**config.mk**
```make
export PLATFORM = asap7
export DESIGN_NAME = uart_host_sequencer
export DESIGN_NICKNAME = d
export VERILOG_FILES = /design/src/rtl/uart_pkg.sv /design/src/rtl/uart_rr_arbiter.sv /design/src/rtl/uart_host_sequencer.sv
export SDC_FILE = /design/constraint.sdc
export NUM_CORES = 1
export LEC_CHECK = 0
export BUFFER_PORTS_ARGS = -buffer_cell BUFx2_ASAP7_75t_R
export CAP_MARGIN = 25
export CORE_ASPECT_RATIO = 0.5
export CORE_MARGIN = 1
export CORE_UTILIZATION = 35
export CORNER = BC
export DETAILED_ROUTE_END_ITERATION = 16
export PLACE_DENSITY_LB_ADDON = 0.15
export SKIP_CTS_REPAIR_TIMING = 1
export SYNTH_ARGS = -nofsm -noshare
export SYNTH_HDL_FRONTEND = slang
export SYNTH_SLANG_ARGS = --single-unit
```
**constraint.sdc**
```tcl
# times in ps, capacitances in fF
create_clock -name CLK -period 290 [get_ports CLK]
set_clock_uncertainty 10 [all_clocks]
set_input_delay 58 -clock CLK [delete_from_list [all_inputs] [get_ports CLK]]
set_output_delay 58 -clock CLK [all_outputs]
set_load 1 [all_outputs]
```
**src/rtl/uart_pkg.sv**
```systemverilog
// Shared constants for the UART host sequencer: FSM encoding, strobe
// polarity and the round-robin pointer helper.
package uart_pkg;

  // Sequencer FSM encoding (kept as plain constants for legacy tools).
  localparam logic [1:0] ST_IDLE = 2'b00;
  localparam logic [1:0] ST_WR   = 2'b01;
  localparam logic [1:0] ST_RD   = 2'b10;

  // CoreUART strobes (CSN/WEN/OEN) are active low.
  localparam logic STROBE_ON  = 1'b0;
  localparam logic STROBE_OFF = 1'b1;

  // Start position of the next round-robin search once requester idx has won.
  function automatic logic [2:0] rr_next(input logic [2:0] idx, input int num_req);
    return (int'(idx) == num_req - 1) ? 3'd0 : idx + 3'd1;
  endfunction

endpackage

```
**src/rtl/uart_rr_arbiter.sv**
```systemverilog
// Round-robin arbiter for the shared UART transmitter. While a packet lock
// is held only the locked owner may win; otherwise the search starts at ptr_i.
module uart_rr_arbiter #(
  parameter int NUM_REQ = 4
) (
  input  logic [NUM_REQ-1:0] req_i,
  input  logic [2:0]         ptr_i,
  input  logic               lock_i,
  input  logic [2:0]         lock_id_i,
  output logic [NUM_REQ-1:0] gnt_o,
  output logic [2:0]         idx_o,
  output logic               any_o
);

  logic [7:0] req8;
  logic [7:0] mask8;
  logic [3:0] pos;
  logic       found;

  // Masked circular search for the first eligible requester from ptr_i.
  always_comb begin
    req8                = '0;
    req8[NUM_REQ-1:0]   = req_i;
    mask8               = lock_i ? (req8 & (8'b1 << lock_id_i)) : req8;
    found               = 1'b0;
    idx_o               = '0;
    pos                 = '0;
    for (int k = 0; k < NUM_REQ; k++) begin
      pos = {1'b0, ptr_i} + 4'(k);
      if (pos >= 4'(NUM_REQ)) pos = pos - 4'(NUM_REQ);
      if (!found && mask8[pos[2:0]]) begin
        found = 1'b1;
        idx_o = pos[2:0];
      end
    end
    any_o = found;
    gnt_o = '0;
    for (int i = 0; i < NUM_REQ; i++) gnt_o[i] = found && (idx_o == 3'(i));
  end

endmodule

```
**src/rtl/uart_host_sequencer.sv**
```systemverilog
// Fabric-side sequencer for the CoreUART byte interface. Shares the
// transmitter among NUM_REQ requesters (round-robin with packet lock) and
// drains received bytes into a one-entry rx buffer.
//
// Handshakes: a requester byte moves when req_valid[i] is high and the
// one-hot req_ready[i] pulses (the WR cycle); an rx byte moves on a cycle
// where rx_valid and rx_ready are both high. Producers hold data stable
// while valid is high and ready is low.
module uart_host_sequencer #(
  parameter int NUM_REQ      = 4,
  parameter int TXRDY_SETTLE = 2
) (
  input  logic                 CLK,
  input  logic                 RESET_N,
  input  logic [NUM_REQ-1:0]   req_valid,
  input  logic [8*NUM_REQ-1:0] req_data,
  input  logic [NUM_REQ-1:0]   req_last,
  output logic [NUM_REQ-1:0]   req_ready,
  output logic                 rx_valid,
  input  logic                 rx_ready,
  output logic [7:0]           rx_data,
  output logic                 rx_perr,
  output logic                 rx_ferr,
  output logic                 rx_ovf,
  output logic [2:0]           grant_id,
  output logic                 busy,
  output logic                 CSN,
  output logic                 WEN,
  output logic                 OEN,
  output logic [7:0]           DATA_IN,
  input  logic                 TXRDY,
  input  logic                 RXRDY,
  input  logic [7:0]           DATA_OUT,
  input  logic                 PARITY_ERR,
  input  logic                 FRAMING_ERR,
  input  logic                 OVERFLOW,
  output logic [1:0]           dbg_state
);
  import uart_pkg::*;

  logic [1:0]         state_q, state_d;
  logic               csn_q, csn_d, wen_q, wen_d, oen_q, oen_d;
  logic [7:0]         data_in_q, data_in_d;
  logic [NUM_REQ-1:0] req_ready_q, req_ready_d;
  logic               rx_valid_q, rx_valid_d;
  logic [7:0]         rx_data_q, rx_data_d;
  logic               rx_perr_q, rx_perr_d, rx_ferr_q, rx_ferr_d, rx_ovf_q, rx_ovf_d;
  logic [2:0]         grant_id_q, grant_id_d;
  logic               lock_q, lock_d, last_q, last_d;
  logic [2:0]         rr_ptr_q, rr_ptr_d;
  logic [2:0]         settle_q, settle_d;

  logic [NUM_REQ-1:0] arb_gnt;
  logic [2:0]         arb_idx;
  logic               arb_any;
  logic [7:0]         sel_byte;
  logic               sel_last;
  logic               go_rd, go_wr;

  uart_rr_arbiter #(.NUM_REQ(NUM_REQ)) u_arb (
    .req_i     (req_valid),
    .ptr_i     (rr_ptr_q),
    .lock_i    (lock_q),
    .lock_id_i (grant_id_q),
    .gnt_o     (arb_gnt),
    .idx_o     (arb_idx),
    .any_o     (arb_any)
  );

  // Byte and last flag of the current arbitration winner.
  always_comb begin
    sel_byte = '0;
    sel_last = 1'b0;
    for (int i = 0; i < NUM_REQ; i++) begin
      if (arb_idx == 3'(i)) begin
        sel_byte = req_data[8*i +: 8];
        sel_last = req_last[i];
      end
    end
  end

  // Reads win over writes; a read needs room in the rx buffer this cycle.
  assign go_rd = RXRDY && (!rx_valid_q || rx_ready);
  assign go_wr = TXRDY && (settle_q == 3'd0) && arb_any;

  // Next-state, strobe, arbitration and rx-buffer logic.
  always_comb begin
    state_d     = state_q;
    csn_d       = STROBE_OFF;
    wen_d       = STROBE_OFF;
    oen_d       = STROBE_OFF;
    data_in_d   = data_in_q;
    req_ready_d = '0;
    rx_valid_d  = rx_valid_q;
    rx_data_d   = rx_data_q;
    rx_perr_d   = rx_perr_q;
    rx_ferr_d   = rx_ferr_q;
    rx_ovf_d    = rx_ovf_q;
    grant_id_d  = grant_id_q;
    lock_d      = lock_q;
    last_d      = last_q;
    rr_ptr_d    = rr_ptr_q;
    settle_d    = (settle_q != 3'd0) ? settle_q - 3'd1 : 3'd0;
    if (rx_valid_q && rx_ready) rx_valid_d = 1'b0;
    case (state_q)
      ST_IDLE: begin
        if (go_rd) begin
          state_d = ST_RD;
          csn_d   = STROBE_ON;
          oen_d   = STROBE_ON;
        end else if (go_wr) begin
          // Loading here keeps TXRDY masked for the WR cycle and the
          // following TXRDY_SETTLE-1 cycles, so writes start at most
          // once every TXRDY_SETTLE+1 cycles.
          state_d     = ST_WR;
          csn_d       = STROBE_ON;
          wen_d       = STROBE_ON;
          data_in_d   = sel_byte;
          last_d      = sel_last;
          req_ready_d = arb_gnt;
          grant_id_d  = arb_idx;
          rr_ptr_d    = rr_next(arb_idx, NUM_REQ);
          settle_d    = 3'(TXRDY_SETTLE);
        end
      end
      ST_WR: begin
        state_d = ST_IDLE;
        lock_d  = !last_q;
      end
      ST_RD: begin
        state_d    = ST_IDLE;
        rx_valid_d = 1'b1;
        rx_data_d  = DATA_OUT;
        rx_perr_d  = PARITY_ERR;
        rx_ferr_d  = FRAMING_ERR;
        rx_ovf_d   = OVERFLOW;
      end
      default: state_d = ST_IDLE;
    endcase
  end

  // State and registered outputs; reset drops any strobe in flight at once.
  always_ff @(posedge CLK or negedge RESET_N) begin
    if (!RESET_N) begin
      state_q     <= ST_IDLE;
      csn_q       <= STROBE_OFF;
      wen_q       <= STROBE_OFF;
      oen_q       <= STROBE_OFF;
      data_in_q   <= '0;
      req_ready_q <= '0;
      rx_valid_q  <= 1'b0;
      rx_data_q   <= '0;
      rx_perr_q   <= 1'b0;
      rx_ferr_q   <= 1'b0;
      rx_ovf_q    <= 1'b0;
      grant_id_q  <= '0;
      lock_q      <= 1'b0;
      last_q      <= 1'b0;
      rr_ptr_q    <= '0;
      settle_q    <= '0;
    end else begin
      state_q     <= state_d;
      csn_q       <= csn_d;
      wen_q       <= wen_d;
      oen_q       <= oen_d;
      data_in_q   <= data_in_d;
      req_ready_q <= req_ready_d;
      rx_valid_q  <= rx_valid_d;
      rx_data_q   <= rx_data_d;
      rx_perr_q   <= rx_perr_d;
      rx_ferr_q   <= rx_ferr_d;
      rx_ovf_q    <= rx_ovf_d;
      grant_id_q  <= grant_id_d;
      lock_q      <= lock_d;
      last_q      <= last_d;
      rr_ptr_q    <= rr_ptr_d;
      settle_q    <= settle_d;
    end
  end

  assign CSN       = csn_q;
  assign WEN       = wen_q;
  assign OEN       = oen_q;
  assign DATA_IN   = data_in_q;
  assign req_ready = req_ready_q;
  assign rx_valid  = rx_valid_q;
  assign rx_data   = rx_data_q;
  assign rx_perr   = rx_perr_q;
  assign rx_ferr   = rx_ferr_q;
  assign rx_ovf    = rx_ovf_q;
  assign grant_id  = grant_id_q;
  assign busy      = (state_q != ST_IDLE) || lock_q;
  assign dbg_state = state_q;

endmodule
```
==> results of run 1 <==
## final timing paths
path                                  start           to  slack, ps  depth (start not counted)
min in group asynchronous           RESET_N   DATA_IN[7]         24                          1
worst max register to register  grant_id[0]   DATA_IN[5]         30                          7
worst max-delay path            grant_id[0]   DATA_IN[5]         30                          7
worst min register to register  settle_q[0]  settle_q[2]         34                          1
max in group asynchronous           RESET_N          WEN        182                          1
worst min-delay path               rx_ready     rx_valid         14                          2
## cell families after synthesis
group	share of synthesized area [%]
other	0.251
buffers and inverters	11.1
DFF	41.3
and+or+nand+nor	16.8
AOI/OAI and AO/OA	30.1
xor gates and xnor gates	0.459
## cells in the final DEF (no fill, tap or decap), types with 7 or more instances in the layout
cell | Yosys | final
NAND2x1_ASAP7_75t_R | 7 | 7
AOI21x1_ASAP7_75t_R | 7 | 7
AO21x1_ASAP7_75t_R | 21 | 21
TIEHIx1_ASAP7_75t_R | 1 | 38
INVx1_ASAP7_75t_R | 34 | 34
AO221x1_ASAP7_75t_R | 7 | 7
BUFx2_ASAP7_75t_R | 7 | 87
DFFASRHQNx1_ASAP7_75t_R | 38 | 38
AND3x1_ASAP7_75t_R | 35 | 35
AND2x2_ASAP7_75t_R | 12 | 12
OA21x2_ASAP7_75t_R | 24 | 24
## flip-flops by register name (all words and copies together), names as in the netlist
signal     cells
CSN            1
DATA_IN        8
OEN            1
WEN            1
dbg_state      2
grant_id       2
last_q         1
lock_q         1
req_ready      4
rr_ptr_q       2
rx_data        8
rx_ferr        1
rx_ovf         1
rx_perr        1
rx_valid       1
settle_q       3
## power by group
part	internal [µW]	leakage [µW]	switching (µW)	total [µW]
sequential	309	0.00436	61.1	370
combinational	399	0.0158	423	822
clock	87.7	0.000837	65.5	153
total	796	0.0210	549	1350
## metal layers
metal,up-vias,wire length (µm),part of all wire (%)
M1,1075,-,-
M4,51,82,10
M2,1523,330,41
M3,190,354,44
M6,0,0,0
M7,-,0,0
M5,0,44,5.4
## through the flow
stage               instance area [µm²]  setup slack, ps  hold slack [ps]  util, %  std cells
global placement                   42.7             39.0             31.9     44.9        414
finish                             43.7             30.1             13.8     45.9        421
global route                       43.7             27.5             12.1     45.9        421
floorplan                          36.5             51.9             22.2        -        292
CTS                                43.7             33.3             12.7     45.9        421
detailed placement                 42.7             36.7             33.8     44.9        414
## area by class of cell
cell class | count | area (µm²) | share of cell area [%]
multi-input combinational | 157 | 16.5 | 37.9
sequential | 38 | 14.4 | 33.0
timing repair buffer | 91 | 6.69 | 15.3
inverter | 39 | 1.90 | 4.34
tie | 39 | 1.71 | 3.91
tap | 50 | 1.46 | 3.34
clock buffer | 7 | 0.977 | 2.24
==> results.txt, run 1 <==
The post-route setup TNS is 0 ps. The tightest min-delay check is of the in2reg type. The number of buffers inserted during clock tree synthesis is 5, and the buffer and inverter count on the worst path is 1.

STA puts the critical path data arrival time at 278 ps. The run gives 38 as the total number of clock tree sinks. The clock tree root driver cell is BUFx4_ASAP7_75t_R. After floorplanning, the core was sized to cover 95.1 µm². The logs give 2 for the number of H-tree levels and 41 ps for the clock latency on the worst-skew pair. TritonCTS built the clock tree. Vias per cell: 6.74. Traced cell by cell, the critical path runs through AO21x2 > AND3x1 > OAI21x1 > BUFx3 > AND3x1 > OA21x2 > OA31x2. The detail route stage leaves a number of antenna-violating nets equal to 0. The total of fill cells in the finished design is 508, and the count of unresolved DRC violations after routing is 0.

Global routing consumed, on the M4 layer, 2.91% of the routing resources. After layout, the worst path uses 89.6% of the clock period. The flip-flop and latch count after synthesis was 38; the total power was 1350 µW. The initial DRC count came out at 76. The flow ran to the end, and the final reports show no timing, DRC or antenna violations. The run gives 2595 as the via count of the first global-routing pass. Setup repair after global routing left no endpoint under its margin. During placement, the flow inserted port buffers numbering 87. Among all stages on the critical path, the largest delay is contributed by DFFASRHQNx1_ASAP7_75t_R. The pre-antenna-repair detailed-routing pass consisted of 4 iterations. The most numerous cell type found on the critical path is AND3x1_ASAP7_75t_R. Counting every instance in the synthesized netlist gives 255. The cell area after synthesis was 34.9 µm²; the aggregate global routing overflow was 0.

The tools report the share of the yosys chip area belonging to registers as 41.3%. Ranked by total cell area, the synthesized netlist is headed by DFFASRHQNx1_ASAP7_75t_R 41%, AND3x1_ASAP7_75t_R 8.8%, OA21x2_ASAP7_75t_R 7.0%, AO21x1_ASAP7_75t_R 5.3%, INVx1_ASAP7_75t_R 4.3%. The vertical die dimension is 9.06 µm, and the post-layout net count is 427. The initial cell density of the core is 36.7%. The worst setup path is launched from a register.

STA classifies the critical path endpoint as a register. Counting flops with an async set or reset pin after synthesis yields a share of 100%. The worst setup path is of the reg2reg kind. Cells with a size suffix above 1 make up 43.4% of the layout. The maximum fanout along the worst path came out at 11. The run gives 0 as the final count of hold timing violations. VDD sags by at most 6550 µV.

For the M2 routing resource usage after global routing, the log shows 15.5%. The register clock-pin slew on the reported worst setup and hold paths works out to 17 ps. The run gives 309 ps as the required time at the worst-slack endpoint. The HPWL after detailed placement is 625 µm.

On the worst path, the slowest cell contributes a delay of 62 ps. Counting distinct cell types in the post-synthesis netlist gives 37. The cell with the most instances after synthesis is DFFASRHQNx1_ASAP7_75t_R. The floorplan step defined a die boundary enclosing 146 µm².

Shortest period the worst path allows: 260 ps. The top cell family by delay on the critical path was compound AO/OA/AOI/OAI gates. The worst relative slew slack came out at 56.3%. For the pin count of the biggest net entering global routing, the log shows 39. The mean instance size in the synthesized netlist was 0.137 µm²; the number of pins with negative max-slew slack in the final report was 0. The fmax is 3850 MHz, and the share of the synthesized area in the top cell type is 41.3%.

The die is 16.1 µm wide. The run gives 1.26 mm as the wire length of the first global-routing pass. The global routing usage on M3 is 12.6%, and the number of max-capacitance violations reported is 0. The layer with the highest usage is M2. The final layout contains routed wiring with a total length of 812 µm. The routed length per placed instance was 1.93 µm. The leakage power figure was 0.0210 µW; the measured slew at the worst slew-check pin was 140 ps. The buffer depth of the longest clock path is 2, and the global-route usage over all layers is 6.82%.

The run gives 0 as the final number of setup-violating endpoints. The most used flip-flop cell after synthesis is DFFASRHQNx1_ASAP7_75t_R. The count of inserted antenna diode cells is 0. After floorplanning, the core was divided into 25 placement rows. In the synthesized netlist, the cells that appear most often are 38 x DFFASRHQNx1_ASAP7_75t_R, 35 x AND3x1_ASAP7_75t_R, 34 x INVx1_ASAP7_75t_R.

The run gives 0.550 as the weighted congestion at the end of routability-driven global placement. For the number of top-level pins, the log shows 89. The number of warnings reported in the yosys synthesis log was 1. For this design the ratio of total power to cell area is 30800 nW/µm². Compared with the post-synthesis result, the final layout area differs by 25.1%.

Summing over every cut layer, the via total after detailed routing is 2839. The cell type contributing the most total cell area after synthesis was DFFASRHQNx1_ASAP7_75t_R.
(Power assumes the default switching activity.)
==> run 2: changes to the inputs <==
--- a/config.mk
+++ b/config.mk
@@ -9,7 +9,7 @@
 export CAP_MARGIN = 25
 export CORE_ASPECT_RATIO = 0.5
 export CORE_MARGIN = 1
-export CORE_UTILIZATION = 35
+export CORE_UTILIZATION = 52
 export CORNER = BC
 export DETAILED_ROUTE_END_ITERATION = 16
 export PLACE_DENSITY_LB_ADDON = 0.15
==> results.txt, run 2 (synthesis results as in run 1) <==
The largest individual stage delay along the critical path comes from the cell DFFASRHQNx1_ASAP7_75t_R. The number of antenna-violating nets in the routed design is 0 (unchanged), and the final wirelength is 746 µm (-8.1%). Required time at the worst-slack endpoint: 309 ps (about the same). The logs give 1.22 mm (-2.6%) for the wire length of the first global-routing pass and 21 (-16%) for the cell row count. The library cell used most frequently in the layout, excluding fill and tap cells, is BUFx2_ASAP7_75t_R. The endpoint arrival time on the critical path is 275 ps (-3 ps).

The maximum fanout along the worst path works out to 14 (+3). The routed length per placed instance works out to 1.80 µm (-6.6%). The number of buffers inserted during clock tree synthesis is 5 (unchanged).

The run gives 765 µW (-3.8%) as the cell-internal power. The final worst-path setup slack was 33.7 ps (+3.61 ps). The number of placed instances, taps included was 406 (-1.9%); the delay of the slowest cell on the worst path was 62 ps (about the same). The initial DRC count was 80 (+5.3%); the vertical die dimension was 7.79 µm (-14%).

The clock latency on the worst-skew pair came out at 41 ps (about the same). Worst hold path class: in2reg. The logs give 0 (unchanged) for the aggregate global routing overflow and 0 (unchanged) for the final count of hold timing violations. The share of cells above drive strength 1 works out to 43.5% (+0.15 points).

Post-DP HPWL: 571 µm (-8.6%). The tools report the fmax as 3900 MHz (+1.4%). Setup repair after global routing left no endpoint under its margin.

The count of port buffers added during placement was 87 (unchanged). The standard cell core area is 65.5 µm² (-31%), and the worst hold slack after final layout is 14.3 ps (+0.436 ps). For the count of inserted antenna diode cells, the log shows 0 (unchanged). The tools report the total number of clock tree sinks as 38 (unchanged).

For the final number of setup-violating endpoints, the log shows 0 (unchanged). The number of pins with negative max-slew slack in the final report was 0 (unchanged); the final instance count without filler cells was 414 (-1.7%). Vias per cell: 6.81 (+1.0%).

Weighted congestion at the end of routability-driven global placement: 0.543 (-1.2%). Count of vias placed by the detailed router: 2821 (-0.63%). The run gives 58.7% (+2.3 points) as the worst relative slew slack. The number of detailed-route iterations in the first pass was 4 (unchanged). STA classifies the critical path startpoint as a register.

From synthesis to final layout, the design area changed by 24.0%. For the initial cell density of the core, the log shows 53.3% (+17 points). The run gives 0.0208 µW (-0.91%) as the leakage power figure.

The buffer depth of the longest clock path was 2 (unchanged). The shortest period the worst path allows was 256 ps (-3.61 ps); the portion of total power attributed to sequential cells was 27.8% (+0.3 points). The power per standard cell area is 30400 nW/µm² (-1.3%).

The number of max-capacitance violations reported is 0 (unchanged). The register clock-pin slew on the reported worst setup and hold paths was 18 ps (about the same). The peak supply drop came out at 9490 µV (+45%).

The critical path is of the reg2reg type. The pre-CTS setup slack was 39.1 ps (+2.37 ps). The share of total power consumed by net switching is 41.9% (+1.0 points), and the count of unresolved DRC violations after routing is 0 (unchanged). The number of top-level pins is 89 (unchanged), and the width of the die is 13.6 µm (-16%). The run gives 2797 (+7.8%) as the via count of the first global-routing pass.

Walking the worst path, the cells encountered are AO21x1 > NAND3x1 > AO32x1 > AO21x2 > AND3x1 > OA31x2. The final worst-path cycle share came out at 88.4% (-1.2 points). The tools report the post-route setup TNS as 0 ps (unchanged). In the layout the commonest cells are 87 x BUFx2_ASAP7_75t_R, 38 x DFFASRHQNx1_ASAP7_75t_R, 38 x TIEHIx1_ASAP7_75t_R. The global-route usage over all layers was 8.87% (+2.1 points); the post-layout net count was 427 (unchanged). Measured slew at the worst slew-check pin: 132 ps (-7.48 ps). The run gives 9.8% (-1.6 points) as the proportion of power drawn by the clock network. The minimum setup slack among reg-to-reg paths is 34 ps (+4 ps).

TritonCTS built the clock tree. The root buffer cell chosen for the clock tree is BUFx4_ASAP7_75t_R. Endpoint kind of the worst setup timing path: a register. The run finished with clean final reports.

The run gives 2 (unchanged) as the number of H-tree levels. The power spent charging and discharging nets is 551 µW (+0.33%), and the pin count of the biggest net entering global routing is 39 (unchanged). The relative contribution of combinational cells to total power was 62.4% (+1.3 points). The run gives 106 µm² (-28%) as the die outline area.
-- run 2: cell types whose count changed in the layout (fill, tap and decap cells not counted) --
| cell | delta |
|---|---|
| INVx3_ASAP7_75t_R | +2 |
| BUFx8_ASAP7_75t_R | +1 |
| BUFx12_ASAP7_75t_R | -2 |
-- run 2: per-layer routing --
| metal | wire length, µm | part of all wire, % | global-route usage, % | up-vias |
|---|---|---|---|---|
| M2 | 263 | 35 | 19.1 | 1480 |
| M4 | 108 | 14 | 4.67 | 40 |
| M5 | 31 | 4.2 | 1.80 | 0 |
| M6 | 0 | 0 | 0 | 0 |
| M1 | - | - | - | 1076 |
| M3 | 342 | 46 | 17.9 | 225 |
| M7 | 0 | 0 | 0 | - |
-- run 2: per-stage QoR --
step                      instance area [µm²]  total power [µW]  util [%]
after detailed placement                 42.5              1190      64.8
after global placement                   42.5              1180      64.8
after CTS                                43.3              1320      66.1
after global routing                     43.3              1370      66.1
final                                    43.3              1320      66.1
after floorplan                          36.5              1100         -
-- run 2: worst paths after layout --
check                           depth (start not counted)           to         from
worst max-delay path                                    6   DATA_IN[0]  grant_id[0]
worst min-delay path                                    2     rx_valid     rx_ready
worst max register to register                          6   DATA_IN[0]  grant_id[0]
worst min register to register                          1  settle_q[2]  settle_q[0]
max in group asynchronous                               1          WEN      RESET_N
min in group asynchronous                               1   rx_data[2]      RESET_N
-- run 2: critical path, delay by kind of cell (launching register included) --
kind,cells,cell delay [ps]
DFF,1,62
AOI/OAI and AO/OA,4,121
and+or+nand+nor,2,45
-- run 2: final cells by class --
class | instances | area [µm²]
clock buffers | 6 | 0.685
clock inverters | 2 | 0.146
fillers | 363 | 22.2
inverters | 39 | 1.90
multi-input cells | 157 | 16.5
flip-flops and latches | 38 | 14.4
well taps | 42 | 1.22
tie cells | 39 | 1.71
repair buffers | 91 | 6.69
-- run 2: power groups by stage --
stage          Clock [µW]  Combinational (µW)  Sequential, µW
6_report              129                 822             366
4_1_cts               131                 823             366
3_5_place_dp            0                 820             372
5_1_grt               135                 862             371
3_3_place_gp            0                 811             370
2_1_floorplan           0                 738             361
==> run 3: changes to the inputs <==
--- a/config.mk
+++ b/config.mk
@@ -5,11 +5,12 @@
 export SDC_FILE = /design/constraint.sdc
 export NUM_CORES = 1
 export LEC_CHECK = 0
+export ABC_AREA = 1
 export BUFFER_PORTS_ARGS = -buffer_cell BUFx2_ASAP7_75t_R
 export CAP_MARGIN = 25
 export CORE_ASPECT_RATIO = 0.5
 export CORE_MARGIN = 1
-export CORE_UTILIZATION = 52
+export CORE_UTILIZATION = 54
 export CORNER = BC
 export DETAILED_ROUTE_END_ITERATION = 16
 export PLACE_DENSITY_LB_ADDON = 0.15
==> results.txt, run 3 <==
For this design, the slowest cell found on the critical path is DFFASRHQNx1_ASAP7_75t_R. Number of warnings reported in the yosys synthesis log: 1 (unchanged). Leaving out fill and tap cells, the most frequent cells in the layout are 87 x BUFx2_ASAP7_75t_R, 48 x INVx1_ASAP7_75t_R, 38 x DFFASRHQNx1_ASAP7_75t_R, 38 x TIEHIx1_ASAP7_75t_R, 37 x AOI21x1_ASAP7_75t_R.

The tools report the post-layout net count as 498 (+17%). The global-route M4 utilization came out at 3.09% (-1.6 points). The cell count of the worst hold path was 2 (unchanged); the count of port buffers added during placement was 87 (unchanged).

The final worst-path cycle share is 97.5% (+9.1 points). The run gives 89 (unchanged) as the number of top-level pins. The shortest period the worst path allows was 283 ps (+26.4 ps); the sum of M3 wire segment lengths after detailed routing was 389 µm (+14%). The run finished with clean final reports. The required time at the worst-slack endpoint was 308 ps (about the same). The async set or reset register ratio after synthesis works out to 100% (unchanged). The run gives 9.26% (+0.39 points) as the global-route usage over all layers. Pin count of the biggest net entering global routing: 39 (unchanged).

Worst relative slew slack: 55.6% (-3.1 points). The run gives 0 (unchanged) as the number of antenna-violating nets in the routed design. The count of cells along the worst register-to-register path works out to 13 (+7). The critical path is of the reg2reg type. The measured slew at the worst slew-check pin is 142 ps (+9.96 ps). The logs give 81 µm (-25%) for the M4 wire length and 827 µm (+11%) for the final wirelength. By count the netlist is led by 48 x INVx1_ASAP7_75t_R, 38 x DFFASRHQNx1_ASAP7_75t_R, 37 x AOI21x1_ASAP7_75t_R, 37 x NOR2x1_ASAP7_75t_R, 25 x NAND3x1_ASAP7_75t_R. The M2 routing resource usage after global routing was 21.3% (+2.1 points); the initial DRC count was 58 (-28%).

The layout overhead on the synthesized area was 25.8%. For the wire length of the first global-routing pass, the log shows 1.35 mm (+9.9%). The total of fill cells in the finished design is 383 (+5.5%), and the number of detailed-route iterations in the first pass is 4 (unchanged). The number of instances in the synthesized netlist was 309 (+21%). The cell sitting at the root of the clock tree is a BUFx4_ASAP7_75t_R.

The share of the synthesized area in the top cell type was 35.7% (-5.6 points). The path with the worst hold slack has its endpoint at rx_ovf. For the count of inserted antenna diode cells, the log shows 0 (unchanged). The logs give 5 (unchanged) for the number of buffers inserted during clock tree synthesis and 0.562 (+3.5%) for the weighted congestion at the end of routability-driven global placement. Die outline area: 116 µm² (+9.1%).

In this run the most critical hold path is launched from OVERFLOW. Minimum setup slack among reg-to-reg paths: 7 ps (-26 ps). The vertical die dimension came out at 8.12 µm (+4.1%). The type of element launching the critical path is a register. The top cell family by delay on the critical path was simple AND/OR/NAND/NOR gates. By area the synthesized netlist is led by DFFASRHQNx1_ASAP7_75t_R 36%, AOI21x1_ASAP7_75t_R 11%, NAND3x1_ASAP7_75t_R 9.9%, NOR2x1_ASAP7_75t_R 8.0%, INVx1_ASAP7_75t_R 5.2%. In the post-synthesis netlist, the cell with the most instances is INVx1_ASAP7_75t_R. The share of cells above drive strength 1 was 33.3% (-10 points); the final number of setup-violating endpoints was 0 (unchanged). Of all cell types, the one taking the most synthesized area is DFFASRHQNx1_ASAP7_75t_R.

Count of unique library cells instantiated by Yosys: 27 (-27%). The mean instance size in the synthesized netlist is 0.131 µm² (-4.5%), and the number of pins with negative max-slew slack in the final report is 0 (unchanged). The final instance count without filler cells was 486 (+17%). The cell area after synthesis was 40.4 µm² (+16%); the cell row count was 22 (+4.8%). Endpoint arrival time on the critical path: 301 ps (+26 ps). The count of unresolved DRC violations after routing is 0 (unchanged).

The initial cell density of the core was 55.7% (+2.4 points); the final count of hold timing violations was 0 (unchanged). Traced cell by cell, the critical path runs through INVx1 > BUFx6f > OAI21x1 > NAND2x1 > OR2x2 > NOR2x1 > INVx1 > OAI21x1 > NOR2x2 > BUFx3 > AND3x1 > NOR2x1 > AOI21x1. The post-DP HPWL is 693 µm (+21%). The total number of clock tree sinks is 38 (unchanged).

The clock latency on the worst-skew pair is 42 ps (about the same), and the aggregate global routing overflow is 0 (unchanged). The tools report the number of max-capacitance violations reported as 0 (unchanged). TritonCTS built the clock tree. The logs give 291 µm (+11%) for the routed length on M2 and 72.5 µm² (+11%) for the standard cell core area. The width of the die was 14.2 µm (+4.7%); the number of placed instances, taps included was 477 (+17%). The layer with the highest usage is M2. Worst hold path class: in2reg.

The routed length per placed instance came out at 1.70 µm (-5.6%). The number of H-tree levels is 2 (unchanged). The endpoint identified for the worst register-to-register timing path is DATA_IN[3]. The share of the yosys chip area belonging to registers was 35.7% (-5.6 points).

The flip-flop and latch count after synthesis works out to 38 (unchanged). The register clock-pin slew on the reported worst setup and hold paths works out to 17 ps (about the same). The run gives 3052 (+8.2%) as the count of vias placed by the detailed router.

Vias per cell: 6.28 (-7.8%). The library cell used most frequently in the layout, excluding fill and tap cells, is BUFx2_ASAP7_75t_R. Most used flip-flop cell after synthesis: DFFASRHQNx1_ASAP7_75t_R. The maximum fanout along the worst path came out at 11 (-3). The via count of the first global-routing pass came out at 2912 (+4.1%).

The worst flop-to-flop path startpoint was rr_ptr_q[0]. The delay of the slowest cell on the worst path came out at 53 ps (-9 ps). The tools report the endpoint kind of the worst setup timing path as a register.

The global routing usage on M3 was 16.7% (-1.2 points). The tools report the buffer depth of the longest clock path as 2 (unchanged). The buffer and inverter count on the worst path was 4 (+4).

The tools report the fmax as 3540 MHz (-9.3%).
run 3: cell count changes after synthesis, moves of 6 or more:
cell | previous run | this run
AND3x1_ASAP7_75t_R | 35 | 15
OA21x2_ASAP7_75t_R | 24 | 3
OA22x2_ASAP7_75t_R | 6 | 0
OA211x2_ASAP7_75t_R | 6 | 0
AOI21x1_ASAP7_75t_R | 7 | 37
NAND3x1_ASAP7_75t_R | 1 | 25
INVx1_ASAP7_75t_R | 34 | 48
AO221x1_ASAP7_75t_R | 7 | 1
NAND2x1_ASAP7_75t_R | 7 | 22
OAI21x1_ASAP7_75t_R | 5 | 18
NOR2x1_ASAP7_75t_R | 3 | 37
run 3: worst max-delay path by stage:
| stage | slack [ps] | startpoint | to | cells after the start |
|---|---|---|---|---|
| floorplan | 18 | rr_ptr_q[1] | DATA_IN[7] | 12 |
| detailed placement | 8 | req_valid[0] | grant_id[0] | 13 |
| global placement | 11 | req_valid[3] | DATA_IN[7] | 13 |
| global route | -1 | rr_ptr_q[0] | grant_id[0] | 12 |
| finish | 7 | rr_ptr_q[0] | DATA_IN[3] | 13 |
| CTS | 8 | rr_ptr_q[0] | grant_id[0] | 13 |
run 3: cell families after synthesis:
family	Yosys count	share of synthesized area, %
compound gates	75	20.5
xor+xnor	1	0.397
other cells	2	0.217
flops	38	35.7
buf+inv	69	10.4
simple gates	124	32.8
run 3: final cells by class:
cell class / count / area, µm² / share of cell area [%]
multi-input cells: 200 / 21.8 / 42.9
flip-flops and latches: 38 / 14.4 / 28.3
repair buffers: 105 / 8.35 / 16.4
inverters: 53 / 2.52 / 4.96
tie cells: 39 / 1.71 / 3.36
well taps: 44 / 1.28 / 2.52
clock buffers: 6 / 0.685 / 1.35
clock inverters: 1 / 0.0729 / 0.143
run 3: stage by stage:
| stage | hold WS, ps | setup TNS, ps | utilization, % | setup WS (ps) | instance area (µm²) |
|---|---|---|---|---|---|
| 3_3_place_gp | 35.0 | 0 | 68.5 | 11.2 | 49.6 |
| 6_report | 17.3 | 0 | 70.1 | 7.34 | 50.8 |
| 5_1_grt | 16.0 | -1.09 | 70.1 | -1.09 | 50.8 |
| 4_1_cts | 17.2 | 0 | 69.5 | 7.67 | 50.4 |
| 3_5_place_dp | 34.8 | 0 | 68.5 | 7.66 | 49.6 |
| 2_1_floorplan | 22.2 | 0 | - | 18.0 | 42.0 |
run 3: routing by layer:
layer	vias up	part of all wire, %
M1	1199	-
M2	1599	35
M3	190	47
M4	64	9.8
M5	0	7.9
M6	0	0
M7	-	0
Power of run 3 is left out: the tool's default activity adds up to more than one toggle a clock period on the data nets, which glitch-free logic cannot reach.
